## config.mk

```make
export PLATFORM = asap7
export DESIGN_NAME = fir_mac
export DESIGN_NICKNAME = d
export VERILOG_FILES = /design/src/rtl/fir_mac.sv
export SDC_FILE = /design/constraint.sdc
export NUM_CORES = 1
export LEC_CHECK = 0
export BUFFER_PORTS_ARGS = -buffer_cell BUFx2_ASAP7_75t_R
export CAP_MARGIN = 20
export CORE_ASPECT_RATIO = 2
export CORE_MARGIN = 2
export CORE_UTILIZATION = 40
export CORNER = BC
export DETAILED_ROUTE_END_ITERATION = 7
export SLEW_MARGIN = 30
export SYNTH_ARGS = -nofsm -noshare
export SYNTH_HDL_FRONTEND = slang
export SYNTH_SLANG_ARGS = --single-unit
export TNS_END_PERCENT = 50
```

## constraint.sdc

```tcl
# times in ps, capacitances in fF
create_clock -name clk -period 874 [get_ports clk]
set_input_delay 174.8 -clock clk [delete_from_list [all_inputs] [get_ports clk]]
set_output_delay 174.8 -clock clk [all_outputs]
set_load 5 [all_outputs]
```

## src/rtl/fir_mac.sv

```systemverilog
// Three-stage signed multiply-accumulate with a loadable coefficient bank.
// Products of din and coef[cidx] are summed into an AW-bit wrapping accumulator with sticky overflow.
module fir_mac #(
    parameter int DW    = 16,
    parameter int CW    = 16,
    parameter int AW    = 36,
    parameter int TAPS  = 8,
    parameter int NCOEF = 16
) (
    input  logic          clk,
    input  logic          rst,
    input  logic          sclr,
    input  logic [DW-1:0] din,
    input  logic [3:0]    cidx,
    input  logic          acc_en,
    input  logic          acc_clr,
    input  logic          coef_wr,
    input  logic [3:0]    coef_addr,
    input  logic [CW-1:0] coef_din,
    output logic [AW-1:0] acc,
    output logic          sum_vld,
    output logic          ovf
);

    localparam int PW   = DW + CW;
    localparam int CNTW = $clog2(TAPS + 1);
    localparam logic [CNTW-1:0] TAPS_C = CNTW'(TAPS);
    localparam logic [CNTW-1:0] ONE_C  = CNTW'(1);

    // Wrapping add; MSB of the result flags a signed overflow.
    function automatic logic [AW:0] add_wrap(input logic signed [AW-1:0] a,
                                             input logic signed [AW-1:0] b);
        logic signed [AW-1:0] s;
        logic                 o;
        s = a + b;
        o = (a[AW-1] == b[AW-1]) && (s[AW-1] != a[AW-1]);
        return {o, s};
    endfunction

    function automatic logic signed [AW-1:0] sext_prod(input logic signed [PW-1:0] p);
        return AW'(p);
    endfunction

    logic signed [CW-1:0] coef_q [NCOEF];
    logic signed [CW-1:0] coef_d [NCOEF];

    logic signed [DW-1:0] din_p1_q, din_p1_d;
    logic signed [CW-1:0] coef_p1_q, coef_p1_d;
    logic                 vld_p1_q, vld_p1_d;
    logic                 clr_p1_q, clr_p1_d;

    logic signed [PW-1:0] prod_p2_q, prod_p2_d;
    logic                 vld_p2_q, vld_p2_d;
    logic                 clr_p2_q, clr_p2_d;

    logic signed [AW-1:0] acc_p3_q, acc_p3_d;
    logic                 ovf_q, ovf_d;
    logic [CNTW-1:0]      cnt_q, cnt_d;
    logic                 sum_vld_q, sum_vld_d;

    logic signed [AW-1:0] prod_ext;
    logic [AW:0]          sum_ov;

    always_comb begin
        coef_d    = coef_q;
        prod_ext  = sext_prod(prod_p2_q);
        sum_ov    = add_wrap(acc_p3_q, prod_ext);

        // S1: capture operands; coef_q is read before this cycle's write lands
        din_p1_d  = din;
        coef_p1_d = coef_q[cidx];
        vld_p1_d  = acc_en;
        clr_p1_d  = acc_clr;

        // S2: full-precision signed product
        prod_p2_d = PW'(din_p1_q) * PW'(coef_p1_q);
        vld_p2_d  = vld_p1_q;
        clr_p2_d  = clr_p1_q;

        // S3: accumulate, count terms, flag completion
        acc_p3_d  = acc_p3_q;
        ovf_d     = ovf_q;
        cnt_d     = cnt_q;
        sum_vld_d = 1'b0;
        if (clr_p2_q) begin
            ovf_d = 1'b0;
            if (vld_p2_q) begin
                acc_p3_d  = prod_ext;
                cnt_d     = ONE_C;
                sum_vld_d = (TAPS == 1);
            end else begin
                acc_p3_d = '0;
                cnt_d    = '0;
            end
        end else if (vld_p2_q) begin
            acc_p3_d = sum_ov[AW-1:0];
            ovf_d    = ovf_q | sum_ov[AW];
            if (cnt_q != TAPS_C) begin
                cnt_d     = cnt_q + ONE_C;
                sum_vld_d = ((cnt_q + ONE_C) == TAPS_C);
            end
        end

        if (sclr) begin
            din_p1_d  = '0;
            coef_p1_d = '0;
            vld_p1_d  = 1'b0;
            clr_p1_d  = 1'b0;
            prod_p2_d = '0;
            vld_p2_d  = 1'b0;
            clr_p2_d  = 1'b0;
            acc_p3_d  = '0;
            ovf_d     = 1'b0;
            cnt_d     = '0;
            sum_vld_d = 1'b0;
        end else if (coef_wr) begin
            coef_d[coef_addr] = coef_din;
        end
    end

    always_ff @(posedge clk or negedge rst) begin
        if (!rst) begin
            for (int i = 0; i < NCOEF; i++) coef_q[i] <= '0;
            din_p1_q  <= '0;
            coef_p1_q <= '0;
            vld_p1_q  <= 1'b0;
            clr_p1_q  <= 1'b0;
            prod_p2_q <= '0;
            vld_p2_q  <= 1'b0;
            clr_p2_q  <= 1'b0;
            acc_p3_q  <= '0;
            ovf_q     <= 1'b0;
            cnt_q     <= '0;
            sum_vld_q <= 1'b0;
        end else begin
            coef_q    <= coef_d;
            din_p1_q  <= din_p1_d;
            coef_p1_q <= coef_p1_d;
            vld_p1_q  <= vld_p1_d;
            clr_p1_q  <= clr_p1_d;
            prod_p2_q <= prod_p2_d;
            vld_p2_q  <= vld_p2_d;
            clr_p2_q  <= clr_p2_d;
            acc_p3_q  <= acc_p3_d;
            ovf_q     <= ovf_d;
            cnt_q     <= cnt_d;
            sum_vld_q <= sum_vld_d;
        end
    end

    assign acc     = acc_p3_q;
    assign sum_vld = sum_vld_q;
    assign ovf     = ovf_q;

endmodule
```

==> qor.txt, run 1 <==
status = complete, no violations
Max-slew headroom = 0.368
Post-synth ARST share = 1.00
setup repair after global routing missed its margin = no
crit path kind = reg -> reg
DRC marker count from the first detailed-route iteration = 639
synth warn = 1
Core Footprint = 1080 µm²
final total negative setup slack = 0 ps
dominant cell type by count on the critical path = FAx1
number of remaining DRC errors = 0
Area contributors post-synth = DFFASRHQNx1, FAx1, NOR2x1
gp weighted congestion = 0.606
worst supply voltage drop on vdd = 2260 µV
CTS sink count = 366
R2R Setup Slk = 39 ps
Syn Area/Cell = 0.127 µm²
Die Width = 27.4 µm
global-route wire length before repair = 14,600 µm
Port Buffer Count = 83
die extent in y = 50.8 µm
routed length on M4 = 467 µm
kind of capture point of the worst setup path = flip-flop
starting utilization of the core area = 0.405
vias = 28,300
data arrival time of the critical path = 882 ps
count of H-tree levels built during CTS = 1
Antenna Diode Count = 0
final hold violation count = 0
share of the clock period used by the worst path = 0.955
number of max-slew violations in the final report = 0
most frequent cell after synthesis = INVx1
post-synthesis cell count = 3,447
highest achievable clock rate = 1200 MHz
total placed cells including tap cells = 4,049
DIE AREA = 1390 µm²
Worst Skew = 9.29 ps
Std-Cell Rows = 172
Worst R2R Path Depth = 27
#FFs+latches synth = 366
# Max-Cap Violations = 0
# nets final = 4,013
Seq/Total Area, Yosys = 0.316
DRT Pass-1 Iters = 4
wire length on M3 = 5640 µm
Final Routed Wirelength = 9310 µm
clock period minus final worst setup slack = 835 ps
static leakage power = 273 nW
clock latency on the worst-skew pair = 67 ps
fraction of layout cells with a size suffix above 1 = 0.264
area share of the leading cell type in the synthesized netlist = 0.316
layout overhead on the synthesized area = 7.40%
highest-delay cell along the critical path = FAx1
pwr dens = 6500 nW/µm²
top flip-flop cell by instance count after synthesis = DFFASRHQNx1
post-detailed-placement half-perimeter wirelength = 6890 µm
clk slew on worst S/H paths = 14 ps
Post-Synthesis Cell Area = 439 µm²
RR Startpoint = coef_p1_q[1]
IO Count = 84
Post-DRT Antenna Nets = 0
class of the most critical hold timing path = reg -> reg
Req. time, crit path = 921 ps
fin cells = 4,090
worst min-delay path startpoint = clr_p1_q
TritonCTS clock tree = built
vias per inst = 6.93
slew at the pin closest to its max-slew limit = 202 ps
library cell with the largest summed area after synthesis = DFFASRHQNx1
GRT Overall Usage = 0.0799
worst-path fanout max = 20
number of buffers on the longest clock path = 3
routed len/inst = 2.28 µm
worst stage delay on the critical path = 86 ps
number of cells on the worst hold path = 1
clock tree root driver cell = BUFx16f
total congestion overflow after global routing = 0
synth unique cells = 43
vias in the first global route = 27,600
endpoints failing setup = 0
Worst R2R End = prod_p2_q[31]
total CTS buffers = 20
CP startpoint kind = flip-flop
length of routed wiring on M2 = 3000 µm
commonest cells in the netlist = INVx1, NOR2x1, AO21x1
terminating pin of the worst hold path = clr_p2_q
pin count of the biggest net entering global routing = 147
## metrics by stage
step                      instance area [µm²]  power [mW]  setup WS [ps]  hold WS, ps  utilization
after floorplan                           455        2.36           57.8         32.6            -
after global placement                    457        2.48           22.8         33.2        0.422
after detailed placement                  459        2.49           16.6         33.6        0.423
after CTS                                 470        3.08           10.2         34.0        0.434
after global routing                      471        3.17           15.2         35.0        0.435
final                                     471        3.06           39.5         33.5        0.435
## worst max path at each step
stage / cells after the start / slack, ps / from / to
final: 27 / 39 / coef_p1_q[1] / prod_p2_q[31]
after global routing: 27 / 15 / coef_p1_q[1] / prod_p2_q[31]
after CTS: 25 / 10 / din_p1_q[4] / prod_p2_q[31]
after detailed placement: 25 / 17 / din_p1_q[4] / prod_p2_q[31]
after global placement: 25 / 23 / coef_p1_q[1] / prod_p2_q[31]
after floorplan: 29 / 58 / din_p1_q[0] / prod_p2_q[31]
## cells by family (layout without fill, tap and decap cells)
group	after synthesis	after routing	share of synthesized area
flops	366	366	0.316
other cells	1	366	0.0000997
simple gates	1048	1048	0.212
xor+xnor	166	166	0.0609
fa+ha+maj	304	304	0.130
buf+inv	743	677	0.0909
compound gates	819	819	0.190
## state kept, by name (all words and copies together) (netlist names)
register   flops
clr_p1_q       1
clr_p2_q       1
din_p1_q      16
coef_p1_q     16
ovf            1
sum_vld        1
vld_p1_q       1
cnt_q          4
acc           36
prod_p2_q     32
coef_q       256
vld_p2_q       1
## metal layers
metal / global-route usage / part of all wire / vias up
M4: 0.0101 / 0.050 / 116
M2: 0.151 / 0.32 / 16700
M1: - / - / 10600
M7: 0 / 0 / -
M6: 0 / 0 / 0
M5: 0.0129 / 0.021 / 0
M3: 0.204 / 0.61 / 944
## cell usage in the layout, fill, tap and decap left out, types with 9 or more instances in the layout
cell type	count
AND2x2	243
AND3x1	63
AO21x1	382
AO22x1	16
AO32x1	30
AOI21x1	15
BUFx2	83
BUFx24	18
BUFx3	42
BUFx6f	9
DFFASRHQNx1	366
FAx1	235
INVx1	497
MAJx2	69
NAND2x1	142
NOR2x1	453
OA211x2	49
OA21x2	203
OAI21x1	92
OR2x2	59
OR3x1	44
OR4x1	20
TIEHIx1	366
XNOR2x2	77
XOR2x2	84
## layout make-up
type                            count  area (µm²)
Fill cell                        5522         612
Multi-Input combinational cell   2337         260
Sequential cell                   366         139
Inverter                          500        21.9
Tie cell                          366        16.0
Timing Repair Buffer              141        12.9
Tap cell                          344        10.0
Clock buffer                       28        9.97
Clock inverter                      8        1.49
## repair_timing
action,CTS,global route
endpoints found under the setup margin,0,1
setup buffers,0,3
resized for setup,0,0
hold buffers,0,0
## worst max-delay path, delay by kind of cell, from the launching register on
kind / cells / cell delay, ps
fa+ha+maj: 9 / 334
compound gates: 8 / 202
simple gates: 5 / 105
buf+inv: 3 / 61
xor+xnor: 2 / 60
flops: 1 / 44
## power by group
part	leakage (nW)	internal, mW	switching, mW
Clock	10.9	0.347	0.240
Combinational	219	0.842	0.778
Sequential	43.1	0.717	0.138
Total	273	1.91	1.16
No activity file was read; power rests on OpenSTA's default activity.
==> run 2, diff against run 1 <==
Settings changed: ABC_AREA set to 1, GPL_ROUTABILITY_DRIVEN set to 0.
==> qor.txt, run 2 <==
#FFs+latches synth = 366 (unchanged)
pwr dens = 5670 nW/µm² (was 6500 nW/µm²)
pin count of the biggest net entering global routing = 86 (was 147)
register cell area after layout = 139 µm² (unchanged)
IO Count = 84 (unchanged)
top flip-flop cell by instance count after synthesis = DFFASRHQNx1 (unchanged)
Die Width = 27.1 µm (was 27.4 µm)
Area contributors post-synth = DFFASRHQNx1, FAx1, NOR2x1 (unchanged)
Max-slew headroom = 0.334 (was 0.368)
count of hold buffers inserted by post-cts repair = 0 (unchanged)
worst stage delay on the critical path = 69 ps (was 86 ps)
total congestion overflow after global routing = 0 (unchanged)
die extent in y = 50.3 µm (was 50.8 µm)
data arrival time of the critical path = 787 ps (was 882 ps)
highest-delay cell along the critical path = FAx1 (unchanged)
commonest cells in the netlist = INVx1, NOR2x1, AO21x1 (unchanged)
dominant cell type by count on the critical path = INVx1 (was FAx1)
# nets final = 4,021 (was 4,013)
most frequent cells in the layout = INVx1, NOR2x1, AO21x1, DFFASRHQNx1, TIEHIx1 (unchanged)
count of H-tree levels built during CTS = 1 (unchanged)
Worst Skew = 8.87 ps (was 9.29 ps)
most frequent standard cell in the layout excluding fill and tap cells = INVx1 (unchanged)
Post-synth ARST share = 1.00 (unchanged)
library cell with the largest summed area after synthesis = DFFASRHQNx1 (unchanged)
Req. time, crit path = 934 ps (was 921 ps)
CP startpoint kind = flip-flop (unchanged)
clk slew on worst S/H paths = 16 ps (was 14 ps)
synth unique cells = 38 (was 43)
clock tree root driver cell = BUFx16f (unchanged)
fill count = 5,543 (was 5,522)
area share of the leading cell type in the synthesized netlist = 0.324 (was 0.316)
Port Buffer Count = 83 (unchanged)
Final Routed Wirelength = 9650 µm (was 9310 µm)
routed len/inst = 2.36 µm (was 2.28 µm)
max FFs per register = 256 (unchanged)
Post-Synthesis Cell Area = 428 µm² (was 439 µm²)
crit path kind = reg -> reg (unchanged)
slew at the pin closest to its max-slew limit = 213 ps (was 202 ps)
number of max-slew violations in the final report = 0 (unchanged)
Std-Cell Rows = 170 (was 172)
CTS sink count = 366 (unchanged)
highest achievable clock rate = 1380 MHz (was 1200 MHz)
DRT Pass-1 Iters = 4 (unchanged)
total CTS buffers = 20 (unchanged)
number of buffers on the longest clock path = 3 (unchanged)
vias = 27,900 (was 28,300)
global-route wire length before repair = 14,700 µm (was 14,600 µm)
status = complete, no violations (unchanged)
setup repair after global routing missed its margin = no (unchanged)
TritonCTS clock tree = built (unchanged)
fraction of layout cells with a size suffix above 1 = 0.229 (was 0.264)
vias in the first global route = 26,700 (was 27,600)
worst-path fanout max = 17 (was 20)
worst supply voltage drop on vdd = 3210 µV (was 2260 µV)
most frequent cell after synthesis = INVx1 (unchanged)
kind of capture point of the worst setup path = flip-flop (unchanged)
utilization after layout = 0.437 (was 0.435)
final total negative setup slack = 0 ps (unchanged)
clock period minus final worst setup slack = 727 ps (was 835 ps)
# Max-Cap Violations = 0 (unchanged)
post-synthesis cell count = 3,417 (was 3,447)
starting utilization of the core area = 0.405 (about the same)
area taken by multi-input logic gates = 246 µm² (was 260 µm²)
Antenna Diode Count = 0 (unchanged)
DRC marker count from the first detailed-route iteration = 509 (was 639)
vias per inst = 6.82 (was 6.93)
Core Footprint = 1060 µm² (was 1080 µm²)
Syn Area/Cell = 0.125 µm² (was 0.127 µm²)
top register by number of flip-flops = coef_q (unchanged)
Seq/Total Area, Yosys = 0.324 (was 0.316)
GRT Overall Usage = 0.0847 (was 0.0799)
final hold violation count = 0 (unchanged)
quantity of gates resized following cts = 0 (unchanged)
number of remaining DRC errors = 0 (unchanged)
post-detailed-placement half-perimeter wirelength = 7340 µm (was 6890 µm)
clock latency on the worst-skew pair = 68 ps (was 67 ps)
post-CTS setup buffers = 0 (unchanged)
synth warn = 1 (unchanged)
class of the most critical hold timing path = reg -> reg (unchanged)
endpoints failing setup = 0 (unchanged)
static leakage power = 256 nW (was 273 nW)
DIE AREA = 1360 µm² (was 1390 µm²)
share of the clock period used by the worst path = 0.832 (was 0.955)
layout overhead on the synthesized area = 8.01% (was 7.40%)
Post-DRT Antenna Nets = 0 (unchanged)
## run 2: changes by cell type after synthesis, moves of 49 or more
cell,delta
XOR2x2,+70
INVx1,+163
AND2x2,-107
XNOR2x2,-55
AOI21x1,+49
MAJx2,-62
OA21x2,+130
NAND2x1,+63
## run 2: layer usage
metal / global-route usage / share of wire / up-vias / wire length [µm]
M1: - / - / 10300 / -
M2: 0.157 / 0.31 / 16500 / 2980
M3: 0.219 / 0.61 / 1003 / 5930
M4: 0.00914 / 0.052 / 113 / 498
M5: 0.0157 / 0.025 / 0 / 237
M6: 0 / 0 / 0 / 0
M7: 0 / 0 / - / 0
## run 2: cells by family after synthesis
group,count (synthesis),synth area share
xor gates and xnor gates,177,0.0663
adders and majority gates,242,0.114
other,1,0.000102
DFF,366,0.324
AOI/OAI and AO/OA,911,0.214
and+or+nand+nor,854,0.178
buffers and inverters,866,0.103
## run 2: final timing paths
path                                    from       endpoint  slack (ps)  cells past startpoint
worst min-delay path                clr_p1_q       clr_p2_q          34                      1
min in group asynchronous                rst  coef_p1_q[11]         106                      1
worst max register to register  coef_p1_q[3]  prod_p2_q[29]         147                     29
worst max-delay path            coef_p1_q[3]  prod_p2_q[29]         147                     29
max in group asynchronous                rst     coef_q[44]         598                      3
worst min register to register      clr_p1_q       clr_p2_q          34                      1
## run 2: through the flow
step                hold slack [ps]  setup WS [ps]  cell area, µm²  std cells  total power, mW
floorplan                      32.6            194             444       3782             1.93
global placement               35.2            155             450       4050             2.06
detailed placement             33.6            152             451       4057             2.07
CTS                            35.0            147             462       4093             2.64
global route                   35.7            117             463       4094             2.71
finish                         34.4            147             463       4094             2.62
## run 2: final cells by class
cell class                      instances  area share
Multi-Input combinational cell       2184       0.531
Sequential cell                       366       0.300
Inverter                              663      0.0628
Tap cell                              340      0.0214
Tie cell                              366      0.0346
Clock inverter                         13     0.00410
Clock buffer                           23      0.0196
Timing Repair Buffer                  139      0.0264
## run 2: power breakdown
group	internal (mW)	switching [mW]	total, mW
sequential	0.683	0.0998	0.783
combinational	0.601	0.666	1.27
clock	0.324	0.247	0.571
total	1.61	1.01	2.62
## run 2: worst max-delay path, delay by kind of cell, from the launching register on
kind	cells	cell delay [ps]
flip-flops	1	40
AO/OA/AOI/OAI	8	145
XOR/XNOR	2	65
AND/OR/NAND/NOR	7	119
adder cells (fa/ha/maj)	5	220
buffers and inverters	7	119
==> run 3, diff against run 2 <==
Clock period 874 ps to 760 ps, I/O delays scaled along.
==> qor.txt, run 3 (synthesis gave the netlist of run 2 again) <==
Post-DRT Antenna Nets = 0 (unchanged)
RR Startpoint = coef_p1_q[6] (was coef_p1_q[3])
DIE AREA = 1360 µm² (unchanged)
critical path depth in cells = 28 (was 29)
share of the clock period used by the worst path = 0.900 (was 0.832)
CP Launch Point = coef_p1_q[6] (was coef_p1_q[3])
Setup WS post-layout = 76.3 ps (was 147 ps)
total placed cells including tap cells = 4,070 (was 4,057)
clock period minus final worst setup slack = 684 ps (was 727 ps)
global-route wire length before repair = 14,600 µm (was 14,700 µm)
status = complete, no violations (unchanged)
dominant cell type by count on the critical path = INVx1 (unchanged)
post-detailed-placement half-perimeter wirelength = 7190 µm (was 7340 µm)
clk slew on worst S/H paths = 16 ps (about the same)
fraction of layout cells with a size suffix above 1 = 0.231 (was 0.229)
post-CTS setup buffers = 0 (unchanged)
DRC marker count from the first detailed-route iteration = 708 (was 509)
setup repair after global routing missed its margin = no (unchanged)
number of remaining DRC errors = 0 (unchanged)
top register by number of flip-flops = coef_q (unchanged)
pin count of the biggest net entering global routing = 130 (was 86)
endpoints failing setup = 0 (unchanged)
worst stage delay on the critical path = 68 ps (was 69 ps)
worst-path fanout max = 5 (was 17)
Worst R2R End = prod_p2_q[29] (unchanged)
Req. time, crit path = 817 ps (was 934 ps)
kind of capture point of the worst setup path = flip-flop (unchanged)
starting utilization of the core area = 0.405 (unchanged)
Max-slew headroom = 0.254 (was 0.334)
data arrival time of the critical path = 741 ps (was 787 ps)
Final Routed Wirelength = 9460 µm (was 9650 µm)
count of hold buffers inserted by post-cts repair = 0 (unchanged)
most frequent cells in the layout = INVx1, NOR2x1, AO21x1, DFFASRHQNx1, TIEHIx1 (unchanged)
CTS sink count = 366 (unchanged)
CP Buf/Inv Count = 6 (was 7)
max FFs per register = 256 (unchanged)
final hold violation count = 0 (unchanged)
number of max-slew violations in the final report = 0 (unchanged)
Std-Cell Rows = 170 (unchanged)
total CTS buffers = 19 (was 20)
Port Buffer Count = 83 (unchanged)
fill count = 5,588 (was 5,543)
vias per inst = 6.77 (was 6.82)
largest delay contributor family on the critical path = adder cells (unchanged)
design area = 464 µm² (was 463 µm²)
IO Count = 84 (unchanged)
Core Footprint = 1060 µm² (unchanged)
pwr dens = 6470 nW/µm² (was 5670 nW/µm²)
vias in the first global route = 26,900 (was 26,700)
GRT Overall Usage = 0.0837 (was 0.0847)
quantity of gates resized following cts = 0 (unchanged)
vias = 27,800 (was 27,900)
clock latency on the worst-skew pair = 67 ps (was 68 ps)
highest-delay cell along the critical path = FAx1 (unchanged)
count of H-tree levels built during CTS = 1 (unchanged)
# Max-Cap Violations = 0 (unchanged)
fin cells = 4,104 (was 4,094)
Worst Skew = 8.60 ps (was 8.87 ps)
slew at the pin closest to its max-slew limit = 239 ps (was 213 ps)
static leakage power = 258 nW (was 256 nW)
DRT Pass-1 Iters = 4 (unchanged)
# nets final = 4,032 (was 4,021)
worst-case setup slack after placement = 78.4 ps (was 152 ps)
most frequent standard cell in the layout excluding fill and tap cells = INVx1 (unchanged)
TritonCTS clock tree = built (unchanged)
die extent in y = 50.3 µm (unchanged)
Die Width = 27.1 µm (unchanged)
endpoint of the worst setup timing path = prod_p2_q[29] (unchanged)
cell area after placement = 453 µm² (was 451 µm²)
R2R Setup Slk = 76 ps (was 147 ps)
final total negative setup slack = 0 ps (unchanged)
Antenna Diode Count = 0 (unchanged)
crit path kind = reg -> reg (unchanged)
total congestion overflow after global routing = 0 (unchanged)
number of buffers on the longest clock path = 3 (unchanged)
CP startpoint kind = flip-flop (unchanged)
highest achievable clock rate = 1460 MHz (was 1380 MHz)
routed len/inst = 2.31 µm (was 2.36 µm)
Worst R2R Path Depth = 28 (was 29)
clock tree root driver cell = BUFx16f (unchanged)
layout overhead on the synthesized area = 8.29% (was 8.01%)
class of the most critical hold timing path = reg -> reg (unchanged)
worst supply voltage drop on vdd = 2460 µV (was 3210 µV)
## run 3: cell count changes in the layout (fill, tap and decap cells not counted), sizes merged
| cell | before | now |
|---|---|---|
| BUF | 162 | 173 |
| CKINVDC | 3 | 4 |
| INV | 673 | 671 |
## run 3: layout make-up
class	instances	area (µm²)	share of cell area
Timing Repair Buffer	151	13.6	0.0292
Multi-Input combinational cell	2184	246	0.530
Clock inverter	12	2.17	0.00468
Inverter	663	29.0	0.0626
Tie cell	366	16.0	0.0345
Tap cell	340	9.91	0.0214
Sequential cell	366	139	0.299
Clock buffer	22	8.66	0.0187
## run 3: power breakdown
| part | internal [mW] | switching (mW) |
|---|---|---|
| logic | 0.694 | 0.768 |
| registers | 0.785 | 0.115 |
| clock network | 0.358 | 0.281 |
| total | 1.84 | 1.16 |
## run 3: worst min path at each step
| stage | startpoint | cells past startpoint | to | slack [ps] |
|---|---|---|---|---|
| after global placement | vld_p1_q | 1 | vld_p2_q | 35 |
| after floorplan | clr_p1_q | 1 | clr_p2_q | 33 |
| after detailed placement | vld_p1_q | 1 | vld_p2_q | 33 |
| after global routing | clr_p1_q | 1 | clr_p2_q | 37 |
| final | clr_p1_q | 1 | clr_p2_q | 35 |
| after CTS | vld_p1_q | 1 | vld_p2_q | 35 |
## run 3: metal layers
metal	global-route usage	routed length [µm]	vias up
M5	0.0145	216	2
M2	0.157	2980	16400
M6	0	0	0
M1	-	-	10300
M3	0.216	5810	989
M4	0.00789	453	107
M7	0	0	-
## run 3: worst register-to-register path: cells and delay by family (launching register included)
kind | cells | stage delay [ps]
buffers and inverters | 6 | 89
xor gates and xnor gates | 2 | 65
AOI/OAI and AO/OA | 8 | 147
adders and majority gates | 5 | 215
and+or+nand+nor | 7 | 114
DFF | 1 | 47
## run 3: per-stage QoR
step	utilization	power (mW)	hold WS, ps
3_3_place_gp	0.425	2.37	34.9
4_1_cts	0.438	3.02	35.2
3_5_place_dp	0.428	2.38	33.2
2_1_floorplan	-	2.22	32.6
5_1_grt	0.438	3.11	36.8
6_report	0.438	3.00	34.6
